<file path="src/rtl/pdm_sample_sequencer.sv">
// Sample-rate scheduler feeding the PDM modulator: FIFO in, one sample per tick out,
// with soft start/stop ramps when PDM_SEQ_RAMP_EN is defined (hard start/stop otherwise).
module pdm_sample_sequencer #(
  parameter int WIDTH      = 8,
  parameter int DIV_WIDTH  = 16,
  parameter int FIFO_DEPTH = 8
) (
  input  logic                          clk,
  input  logic                          reset,
  input  logic                          enable,
  input  logic [DIV_WIDTH-1:0]          rate_div,
  input  logic [WIDTH-1:0]              s_data,
  input  logic                          s_valid,
  output logic                          s_ready,
  output logic [WIDTH-1:0]              sample_out,
  output logic                          sample_tick,
  output logic                          underrun,
  output logic [$clog2(FIFO_DEPTH):0]   fifo_level,
  output logic                          active
);

  localparam int AW = $clog2(FIFO_DEPTH);
  localparam int LW = AW + 1;
  localparam logic [WIDTH-1:0] MIDSCALE  = {1'b1, {(WIDTH-1){1'b0}}};
  localparam logic [LW-1:0]    LVL_FULL  = LW'(FIFO_DEPTH);
  localparam logic [LW-1:0]    LVL_HALF  = LW'(FIFO_DEPTH / 2);

`ifdef PDM_SEQ_RAMP_EN
  typedef enum logic [2:0] {S_IDLE, S_RAMP_UP, S_FILL, S_PLAY, S_RAMP_DOWN} state_t;
`else
  typedef enum logic [1:0] {S_IDLE, S_FILL, S_PLAY} state_t;
`endif

  state_t               state_reg;
  logic [WIDTH-1:0]     sample_reg;
  logic [DIV_WIDTH-1:0] cnt_reg;
  logic                 tick_reg;

  logic [WIDTH-1:0]     mem [FIFO_DEPTH];
  logic [AW-1:0]        wr_ptr_reg;
  logic [AW-1:0]        rd_ptr_reg;
  logic [LW-1:0]        level_reg;

  logic full;
  logic empty;
  logic push;
  logic pop;
  logic flush;

  // Compare with >= so a rate_div lowered below the running count ticks at once.
  always_ff @(posedge clk) begin
    if (reset) begin
      cnt_reg  <= '0;
      tick_reg <= 1'b0;
    end else if (cnt_reg >= rate_div) begin
      cnt_reg  <= '0;
      tick_reg <= 1'b1;
    end else begin
      cnt_reg  <= cnt_reg + DIV_WIDTH'(1);
      tick_reg <= 1'b0;
    end
  end

  assign full    = (level_reg == LVL_FULL);
  assign empty   = (level_reg == '0);
  assign s_ready = !reset && !full;
  assign push    = s_valid && s_ready;

  always_comb begin
    pop   = 1'b0;
    flush = 1'b0;
    case (state_reg)
      S_PLAY: begin
        pop = enable && tick_reg && !empty;
`ifndef PDM_SEQ_RAMP_EN
        flush = !enable;
`endif
      end
`ifdef PDM_SEQ_RAMP_EN
      S_RAMP_DOWN: flush = (sample_reg == '0) ||
                           (tick_reg && sample_reg == WIDTH'(1));
`else
      S_FILL: flush = !enable;
`endif
      default: ;
    endcase
  end

  always_ff @(posedge clk) begin
    if (push) begin
      mem[wr_ptr_reg] <= s_data;
    end
  end

  // Flush wins over a same-cycle push so the FIFO is guaranteed empty in IDLE.
  always_ff @(posedge clk) begin
    if (reset || flush) begin
      wr_ptr_reg <= '0;
      rd_ptr_reg <= '0;
      level_reg  <= '0;
    end else begin
      if (push) wr_ptr_reg <= wr_ptr_reg + AW'(1);
      if (pop)  rd_ptr_reg <= rd_ptr_reg + AW'(1);
      level_reg <= level_reg + LW'(push) - LW'(pop);
    end
  end

  always_ff @(posedge clk) begin
    if (reset) begin
      state_reg  <= S_IDLE;
      sample_reg <= '0;
    end else begin
      case (state_reg)
        S_IDLE: begin
          sample_reg <= '0;
          if (enable) begin
`ifdef PDM_SEQ_RAMP_EN
            state_reg <= S_RAMP_UP;
`else
            state_reg  <= S_FILL;
            sample_reg <= MIDSCALE;
`endif
          end
        end
`ifdef PDM_SEQ_RAMP_EN
        S_RAMP_UP: begin
          if (!enable) begin
            state_reg <= S_RAMP_DOWN;
          end else if (tick_reg) begin
            if (sample_reg >= MIDSCALE - WIDTH'(1)) begin
              sample_reg <= MIDSCALE;
              state_reg  <= S_FILL;
            end else begin
              sample_reg <= sample_reg + WIDTH'(1);
            end
          end
        end
        S_RAMP_DOWN: begin
          if (sample_reg == '0) begin
            state_reg <= S_IDLE;
          end else if (tick_reg) begin
            sample_reg <= sample_reg - WIDTH'(1);
            if (sample_reg == WIDTH'(1)) state_reg <= S_IDLE;
          end
        end
`endif
        S_FILL: begin
          if (!enable) begin
`ifdef PDM_SEQ_RAMP_EN
            state_reg <= S_RAMP_DOWN;
`else
            state_reg  <= S_IDLE;
            sample_reg <= '0;
`endif
          end else if (level_reg >= LVL_HALF) begin
            state_reg <= S_PLAY;
          end
        end
        S_PLAY: begin
          if (!enable) begin
`ifdef PDM_SEQ_RAMP_EN
            state_reg <= S_RAMP_DOWN;
`else
            state_reg  <= S_IDLE;
            sample_reg <= '0;
`endif
          end else if (pop) begin
            sample_reg <= mem[rd_ptr_reg];
          end
        end
        default: begin
          state_reg  <= S_IDLE;
          sample_reg <= '0;
        end
      endcase
    end
  end

  assign sample_out  = sample_reg;
  assign sample_tick = tick_reg;
  assign underrun    = (state_reg == S_PLAY) && tick_reg && empty;
  assign fifo_level  = level_reg;
  assign active      = (state_reg != S_IDLE);

endmodule

</file>
<file path="config.mk">
export PLATFORM = ihp-sg13g2
export DESIGN_NAME = pdm_sample_sequencer
export DESIGN_NICKNAME = d
export VERILOG_FILES = /design/src/rtl/pdm_sample_sequencer.sv
export SDC_FILE = /design/constraint.sdc
export NUM_CORES = 1
export LEC_CHECK = 0
export ABC_AREA = 1
export BUFFER_PORTS_ARGS = -buffer_cell sg13g2_buf_2
export CAP_MARGIN = 5
export CORE_MARGIN = 25
export CORE_UTILIZATION = 35
export DETAILED_ROUTE_END_ITERATION = 7
export GPL_ROUTABILITY_DRIVEN = 0
export PLACE_DENSITY = 0.63
export SLEW_MARGIN = 25
export SYNTH_ARGS = -nofsm -noshare
export SYNTH_HDL_FRONTEND = slang
export SYNTH_SLANG_ARGS = --single-unit
</file>
<file path="constraint.sdc">
create_clock -name clk -period 2.7 [get_ports clk]
set_input_delay 0.405 -clock clk [delete_from_list [all_inputs] [get_ports clk]]
set_output_delay 0.405 -clock clk [all_outputs]
set_load 0.01 [all_outputs]
</file>
==> impl_metrics.yaml, run 1 <==
power:
  clock_power_share_pct: 35.1
  p_int_w: 0.00323
  power_switching_share_pct: 16.0
  p_sw_w: 0.000616
  comb_power_share_pct: 5.7
  ir_worst_vdd_mv: 4.11
  p_leak_nw: 953
  power.density_nw_per_um2: 340
  seqPwrFrac_pct: 59.2
clocking:
  cells_resized_by_post_cts_repair: 0
  cts_hold_buffers: 0
  htree_levels: 4
  cts_root_buf: "buf_8"
  cts_tree: "done"
  clkSlewWorstSetupHoldPaths_ns: 0.03
  clk_latency_ns: 0.32
  clockBufferDepth: 2
  numCtsBuffers: 17
  clock_sinks: 104
  cts_post_setup_buffers_inserted: 0
final_layout:
  insertedDiodeCount: 0
  largest_register_ff_count: 64
  fillers: 1590
  final-seq-area_um2: 5090
  multiInputGateArea_um2: 3580
  syn_to_final_growth_pct: 21.6
  fin_nets: 821
  layout.cells.most_common_list: "nand2_1 (104), dfrbpq_1 (104), tiehi (104)"
  post_route_cells_drive_above_1_share_pct: 8.14
synth:
  mappedNetlistArea_um2: 9290
  synthesis.instances: 617
  yosysSeqAreaShare_pct: 54.9
  yosysUniqueCellTypes: 24
  synth_warnings: 1
  number_of_synthesized_register_bits: 104
  mean_instance_size_in_the_synthesized_netlist_um2: 15.1
  post-synth-top-area-fraction_pct: 54.9
  synthTopCellsByArea: "dfrbpq_1 (55%), o21ai_1 (8.3%), nand2_1 (8.1%)"
  synthDominantAreaCellType: "dfrbpq_1"
timing:
  clock_skew_ns: 0.0199
  setup_repair_after_global_routing_missed_its_margin: "no"
  setup_slack_ns: 1.10
  report.final.hold_viol_count: 0
  max_slew_margin_pct: 90.1
  worst_slew_pin_slew_ns: 0.249
  maxClockFrequency_mhz: 626
  tns_ns: 0
  fanout_violations: 1
  setup_viol: 0
  slew_violations: 0
  finalWorstPathRequiredPeriod_ns: 1.60
  finalCritPeriodShare_pct: 59.1
drt:
  vias: 4141
  antenna_violating_nets_post_route: 0
  totalWireLength_um: 16200
  detailedRoute.firstIterationViolations: 173
  post_drt_via_cell_ratio: 5.18
  drt_first_pass_iters: 4
  drt-wirelength-per-cell_um: 20.3
  drt_drc_violations_left: 0
die:
  design.portCount: 44
  taps: 0
  die_h_um: 213
  core_region_area_um2: 25800
  initial_utilization_pct: 36.1
  chipWidth_um: 213
  floorplan.die_area_um2: 45300
  rows: 42
grt:
  grt_pass1_vias: 4142
  grt_antenna_before_repair: 0
  grt_start_max_net_pins: 17
  globalRouteTotalUtil_pct: 5.03
  first_pass_grt_wire_length_um: 26000
  globalRoutemetal3Util_pct: 7.84
  metal4_usage_pct: 0
  use_metal2_pct: 12.8
  most_used_layer_global_route: "Metal2"
  grt-ovfl-total: 0
critical_path:
  crit_path_start_kind: "flop"
  cp_slowest_stage_delay_ns: 0.26
  criticalPathCategory: "reg -> reg"
  critical_path_sink_type: "flop"
  worstPathCellList: "nand2_2 -> nor3_2 -> nand4_1 -> nor3_2 -> nand4_1 -> nor3_2 -> nand3_1 -> nand2_1 -> nor2_1"
  timing.critical_path.slowest_stage_cell: "nand4_1"
  path_common_cell: "nor3_2"
  critical_path_peak_fanout: 5
  worst-endpoint-arrival_ns: 1.78
  required_ns: 2.89
hold_path:
  min_path_type: "in -> reg"
place:
  buffer_ports.inserted: 43
  pre_cts_ws_ns: 1.05
  place_hpwl_um: 12600
status:
  outcome: "finished, violations left"
  failed_checks: "fanout limit"
flow_run:
  cap_viol_max_count: 0
## through the flow
step | total power, W | utilization, % | cells | area, um2 | hold slack [ns]
2_1_floorplan | 0.00244 | - | 720 | 10000 | 0.266
3_3_place_gp | 0.00251 | 40.8 | 774 | 10500 | 0.275
3_5_place_dp | 0.00251 | 40.8 | 774 | 10500 | 0.279
4_1_cts | 0.00387 | 43.9 | 799 | 11300 | 0.248
5_1_grt | 0.00397 | 43.9 | 799 | 11300 | 0.245
6_report | 0.00384 | 43.9 | 799 | 11300 | 0.261
## worst max-delay path: cells and delay by family (launching register included)
kind | cells | cell delay, ns
DFF | 1 | 0.22
and+or+nand+nor | 9 | 1.26
## layout make-up
type | instances | share of cell area (%)
Inverter | 78 | 3.77
Tie cell | 104 | 6.68
Clock buffer | 17 | 6.63
Timing Repair Buffer | 78 | 5.70
Sequential cell | 104 | 45.1
Clock inverter | 8 | 0.385
Multi-Input combinational cell | 410 | 31.7
## power by group through the flow
stage	Combinational (W)	Sequential [W]	Clock [W]
5_1_grt	0.000253	0.00228	0.00144
3_3_place_gp	0.000212	0.00230	0
4_1_cts	0.000219	0.00228	0.00138
6_report	0.000220	0.00227	0.00135
2_1_floorplan	0.000161	0.00228	0
3_5_place_dp	0.000218	0.00230	0
## logic make-up after synthesis
kind of cell,Yosys count,synth area share (%)
compound gates,136,13.6
xor+xnor,16,2.50
buf+inv,102,6.47
flops,104,54.9
other cells,1,0.0782
simple gates,258,22.5
## metal layers
| metal | part of all wire [%] | wire, um |
|---|---|---|
| Metal5 | 0 | 0 |
| Metal3 | 42 | 6880 |
| Metal2 | 56 | 9140 |
| Metal4 | 1.1 | 182 |
## cell usage after synthesis, drive strengths merged
cell type	instances
a221oi	1
xor2	3
a21o	1
nand4	4
buf	24
and3	1
dfrbpq	104
a22oi	9
inv	78
xnor2	13
a21oi	40
o21ai	85
nand3	42
nand2b	33
nand2	105
nor4	1
tiehi	1
nor2	53
nor3	13
and2	1
nor2b	5
## worst paths after layout
| path | from | to | slack, ns | depth (start not counted) |
|---|---|---|---|---|
| max | cnt_reg[1] | cnt_reg[15] | 1.10 | 9 |
| min | reset | sample_tick | 0.26 | 2 |
| max reg2reg | cnt_reg[1] | cnt_reg[15] | 1.10 | 9 |
| min reg2reg | mem[6][4] | mem[6][4] | 0.29 | 2 |
No activity file was read; power rests on OpenSTA's default activity.
==> run 2, diff against run 1 <==
==> constraint.sdc (replaced) <==
create_clock -name clk -period 1.5 [get_ports clk]
set_input_delay 0.225 -clock clk [delete_from_list [all_inputs] [get_ports clk]]
set_output_delay 0.225 -clock clk [all_outputs]
set_load 0.01 [all_outputs]
==> run 2 against run 1 <==
The flow still finishes with violations (fanout limit). Non-clock buffer count increased by 18. Sequential power increased by 81%. Combinational power increased by 84%. Power increased by 80%. Count of clock-buffer cells in the layout unchanged. Critical path depth increased by 3. Design area increased by 1.8%. Sequential cell count unchanged. Register-to-register slack got worse by 0.97 ns. First-iteration DRC count decreased by 4.6%. Worst setup slack got worse by 0.97 ns. Clock skew decreased by 0.015 ns. Critical endpoint is now fifo_level[3]. Largest cell class unchanged. Highest routed layer is now Metal5.
==> impl_metrics.yaml, run 2 (synthesized netlist as in run 1, its figures left out) <==
status:
  outcome: "finished, violations left"
  failed_checks: "fanout limit"
critical_path:
  critical_r2r_capture: "fifo_level[3]"
  required_ns: 1.68
  crit_path_start_kind: "flop"
  setup.worst_path.start: "state_reg[1]"
  worst-endpoint-arrival_ns: 1.55
  crit-reg2reg-launch: "state_reg[1]"
  path_common_cell: "inv_1"
  critical_path_sink_type: "flop"
  worstPathCellList: "inv_1 -> nor2_1 -> nand2_1 -> inv_1 -> nand3_1 -> inv_1 -> nand2_2 -> xnor2_1 -> nand2_1 -> o21ai_1 -> xnor2_1 -> nor2_1"
  cp_slowest_stage_delay_ns: 0.18
  worstSetupEndpoint: "fifo_level[3]"
  critical_path_peak_fanout: 4
  criticalPathCategory: "reg -> reg"
  timing.critical_path.slowest_stage_cell: "dfrbpq_1"
  regToRegSetupSlack_ns: 0.13
  ff2ff_path_depth: 12
timing:
  fanout_violations: 1
  slew_violations: 0
  finalCritPeriodShare_pct: 91.3
  maxClockFrequency_mhz: 730
  worst_slew_pin_slew_ns: 0.252
  setup_repair_after_global_routing_missed_its_margin: "yes"
  tns_ns: 0
  report.final.hold_viol_count: 0
  max_slew_margin_pct: 90.0
  setup_slack_ns: 0.131
  setup_viol: 0
  finalWorstPathRequiredPeriod_ns: 1.37
  clock_skew_ns: 0.00452
final_layout:
  insertedDiodeCount: 0
  largest_register_ff_count: 64
  post_route_cells_drive_above_1_share_pct: 10.3
  syn_to_final_growth_pct: 23.9
  most_common_cell_after_layout_fill_and_taps_aside: "tiehi"
  layout.cells.most_common_list: "tiehi (104), dfrbpq_1 (102), nand2_1 (101)"
  postLayoutCoreUtil_pct: 44.7
  fin_nets: 839
hold_path:
  min_path_type: "in -> reg"
clocking:
  cts_root_buf: "buf_8"
  cts_tree: "done"
  clk_latency_ns: 0.30
  htree_levels: 4
  cts_hold_buffers: 0
  clock_sinks: 104
  numCtsBuffers: 17
  clockBufferDepth: 2
  clkSlewWorstSetupHoldPaths_ns: 0.03
grt:
  first_pass_grt_wire_length_um: 26500
  grt_antenna_before_repair: 0
  grt-ovfl-total: 0
  grt_start_max_net_pins: 17
  grt_pass1_vias: 4177
  globalRouteTotalUtil_pct: 5.08
drt:
  metal2Wirelength_um: 8920
  post_drt_via_cell_ratio: 5.18
  drt-wirelength-per-cell_um: 20.2
  detailedRoute.firstIterationViolations: 165
  drt_first_pass_iters: 4
  drt_drc_violations_left: 0
  totalWireLength_um: 16500
  routed-wl-metal4_um: 392
  vias: 4236
  wl_metal3_um: 7130
  antenna_violating_nets_post_route: 0
place:
  buffer_ports.inserted: 43
  pre_cts_ws_ns: 0.0409
  place_hpwl_um: 12700
die:
  die_h_um: 213
  core_region_area_um2: 25800
  rows: 42
  taps: 0
  initial_utilization_pct: 36.1
  floorplan.die_area_um2: 45300
  design.portCount: 44
  chipWidth_um: 213
power:
  power.density_nw_per_um2: 602
  ir_worst_vdd_mv: 9.73
  p_leak_nw: 936
flow_run:
  cap_viol_max_count: 0
==> run 2: final cells by class <==
| type | count | area, um2 |
|---|---|---|
| timing repair buffer | 96 | 827 |
| tie | 104 | 755 |
| sequential | 104 | 5100 |
| fill | 1609 | 14300 |
| inverter | 78 | 426 |
| clock inverter | 8 | 43.5 |
| clock buffer | 17 | 749 |
| multi-input combinational | 410 | 3600 |
==> run 2: worst min path at each step <==
stage	to	slack [ns]	start	cells after the start
floorplan	mem[0][0]	0.27	mem[0][0]	2
global placement	mem[0][2]	0.28	mem[0][2]	2
detailed placement	mem[2][6]	0.28	mem[2][6]	2
CTS	state_reg[0]	0.1	enable	3
global route	state_reg[0]	0.11	enable	3
finish	state_reg[0]	0.11	enable	3
==> run 2: where the power goes <==
part | internal [W] | total [W] | switching [W]
Combinational | 0.000169 | 0.000404 | 0.000235
Sequential | 0.00403 | 0.00410 | 0.0000698
Clock | 0.00161 | 0.00242 | 0.000808
Total | 0.00581 | 0.00692 | 0.00111
==> run 2: what timing repair did <==
action	4_1_cts	5_1_grt
setup buffers	0	4
endpoints found under the hold margin	0	0
setup endpoints to repair	0	28
resized for setup	0	9
==> run 2: metrics by stage <==
| step | cells | hold slack, ns | power (W) | instance area [um2] |
|---|---|---|---|---|
| floorplan | 720 | 0.266 | 0.00440 | 10000 |
| global placement | 788 | 0.275 | 0.00452 | 10600 |
| detailed placement | 788 | 0.279 | 0.00453 | 10600 |
| CTS | 813 | 0.0997 | 0.00697 | 11400 |
| global route | 817 | 0.106 | 0.00714 | 11500 |
| finish | 817 | 0.113 | 0.00692 | 11500 |
==> run 2: routing by layer <==
| metal | part of all wire [%] | vias up | GRT usage [%] |
|---|---|---|---|
| Metal1 | - | 2376 | - |
| Metal2 | 54 | 1783 | 12.4 |
| Metal3 | 43 | 72 | 8.34 |
| Metal5 | 0.18 | - | 0 |
| Metal4 | 2.4 | 5 | 0 |
==> run 2: critical path: cells and delay by family (launching register included) <==
kind,cells,cell delay [ns]
simple gates,6,0.53
buf+inv,3,0.20
xor+xnor,2,0.22
flops,1,0.18
compound gates,1,0.12
==> run 3, diff against run 2 <==
--- a/config.mk
+++ b/config.mk
@@ -13,6 +13,7 @@
 export DETAILED_ROUTE_END_ITERATION = 7
 export GPL_ROUTABILITY_DRIVEN = 0
 export PLACE_DENSITY = 0.63
+export REMOVE_ABC_BUFFERS = 1
 export SLEW_MARGIN = 25
 export SYNTH_ARGS = -nofsm -noshare
 export SYNTH_HDL_FRONTEND = slang
==> run 3 against run 2 <==
The flow still finishes with violations (fanout limit). Final cell count grew 0.24%. Combinational power shrank 1%. Sequential cell count is the same. Maximum frequency grew 1.9%. Sequential power is essentially flat. First-iteration DRC count shrank 6.1%. Design area is essentially flat. Clock skew grew 0.00098 ns. Worst setup slack gained 0.025 ns. Count of clock-buffer cells in the layout is the same. Utilization is essentially flat. Critical path type unchanged.
==> impl_metrics.yaml, run 3 (synthesized netlist as in run 1, its figures left out) <==
clocking:
  clkSlewWorstSetupHoldPaths_ns: 0.03
  cts_root_buf: "buf_8"
  clockBufferDepth: 2
  htree_levels: 4
  clk_latency_ns: 0.30
  cts_tree: "done"
  numCtsBuffers: 17
  clock_sinks: 104
  cts_hold_buffers: 0
drt:
  post_drt_via_cell_ratio: 5.13
  totalWireLength_um: 16400
  detailedRoute.firstIterationViolations: 155
  drt-wirelength-per-cell_um: 20.0
  antenna_violating_nets_post_route: 0
  drt_first_pass_iters: 4
  drt_drc_violations_left: 0
  vias: 4204
critical_path:
  worst-endpoint-arrival_ns: 1.53
  critical_path_sink_type: "flop"
  worstPathCellList: "inv_1 -> nor2_2 -> nand2_2 -> inv_1 -> nand3_1 -> buf_1 -> xnor2_1 -> nor2_2 -> nand2_1 -> o21ai_1 -> xnor2_1 -> nor2_1"
  critical_path_peak_fanout: 4
  criticalPathCategory: "reg -> reg"
  required_ns: 1.68
  crit_path_start_kind: "flop"
  cp_slowest_stage_delay_ns: 0.18
  timing.critical_path.slowest_stage_cell: "dfrbpq_1"
place:
  place_hpwl_um: 12400
  buffer_ports.inserted: 43
  pre_cts_ws_ns: 0.0418
final_layout:
  insertedDiodeCount: 0
  largest_register_ff_count: 64
  syn_to_final_growth_pct: 23.8
  most_common_cell_after_layout_fill_and_taps_aside: "tiehi"
  post_route_cells_drive_above_1_share_pct: 10.0
  layout.cells.most_common_list: "tiehi (104), dfrbpq_1 (103), nand2_1 (101)"
  fin_nets: 841
die:
  chipWidth_um: 213
  rows: 42
  taps: 0
  initial_utilization_pct: 36.1
  die_h_um: 213
  design.portCount: 44
  core_region_area_um2: 25800
  floorplan.die_area_um2: 45300
grt:
  grt_start_max_net_pins: 17
  grt-ovfl-total: 0
  grt_pass1_vias: 4296
  grt_antenna_before_repair: 0
  first_pass_grt_wire_length_um: 25900
  globalRouteTotalUtil_pct: 5.01
timing:
  clock_skew_ns: 0.00550
  setup_viol: 0
  setup_slack_ns: 0.156
  max_slew_margin_pct: 90.0
  worst_slew_pin_slew_ns: 0.252
  slew_violations: 0
  maxClockFrequency_mhz: 744
  tns_ns: 0
  finalCritPeriodShare_pct: 89.6
  finalWorstPathRequiredPeriod_ns: 1.34
  report.final.hold_viol_count: 0
  setup_repair_after_global_routing_missed_its_margin: "no"
  fanout_violations: 1
status:
  failed_checks: "fanout limit"
  outcome: "finished, violations left"
flow_run:
  cap_viol_max_count: 0
power:
  ir_worst_vdd_mv: 11.4
  power.density_nw_per_um2: 602
  p_leak_nw: 932
hold_path:
  min_path_type: "in -> reg"
-- run 3: cell types whose count changed in the layout (fill, tap and decap cells not counted), sizes merged --
cell  delta
buf      +2
-- run 3: worst max-delay path: cells and delay by family (launching register included) --
| kind | cells | cell delay [ns] |
|---|---|---|
| AOI/OAI and AO/OA | 1 | 0.12 |
| xor gates and xnor gates | 2 | 0.23 |
| buffers and inverters | 3 | 0.21 |
| DFF | 1 | 0.18 |
| and+or+nand+nor | 6 | 0.49 |
-- run 3: layout make-up --
class	instances	area, um2
Clock buffer	17	749
Clock inverter	8	43.5
Fill cell	1615	14300
Inverter	78	428
Multi-Input combinational cell	410	3610
Sequential cell	104	5100
Tie cell	104	755
Timing Repair Buffer	98	822
-- run 3: path summary, 6_finish.rpt --
| path | startpoint | to | slack, ns | cells after the start |
|---|---|---|---|---|
| max | state_reg[1] | fifo_level[3] | 0.16 | 12 |
| min | enable | state_reg[0] | 0.11 | 3 |
| max reg2reg | state_reg[1] | fifo_level[3] | 0.16 | 12 |
| min reg2reg | cnt_reg[0] | cnt_reg[0] | 0.28 | 1 |
-- run 3: routing by layer --
layer / track usage [%] / wire length (um) / vias to the layer above
Metal4: 0 / 194 / 0
Metal2: 12.3 / 9080 / 1802
Metal5: 0 / 0 / -
Metal3: 8.17 / 7100 / 22
Metal1: - / - / 2380
-- run 3: stage by stage --
stage	power [W]	instance area [um2]	hold WS, ns	cells	util [%]
2_1_floorplan	0.00439	9860	0.266	696	-
3_3_place_gp	0.00451	10600	0.275	790	41.3
3_5_place_dp	0.00452	10600	0.279	790	41.3
4_1_cts	0.00697	11400	0.0843	815	44.4
5_1_grt	0.00717	11500	0.0905	819	44.6
6_report	0.00693	11500	0.107	819	44.6
-- run 3: where the power goes --
part           switching [W]  internal (W)  total, W
Combinational       0.000229      0.000172  0.000400
Clock               0.000814       0.00161   0.00243
Sequential         0.0000706       0.00403   0.00410
-- run 3: repair_timing --
| item | in CTS | in global routing |
|---|---|---|
| endpoints found under the setup margin | 0 | 47 |
| setup buffers | 0 | 4 |
| resized for setup | 0 | 13 |
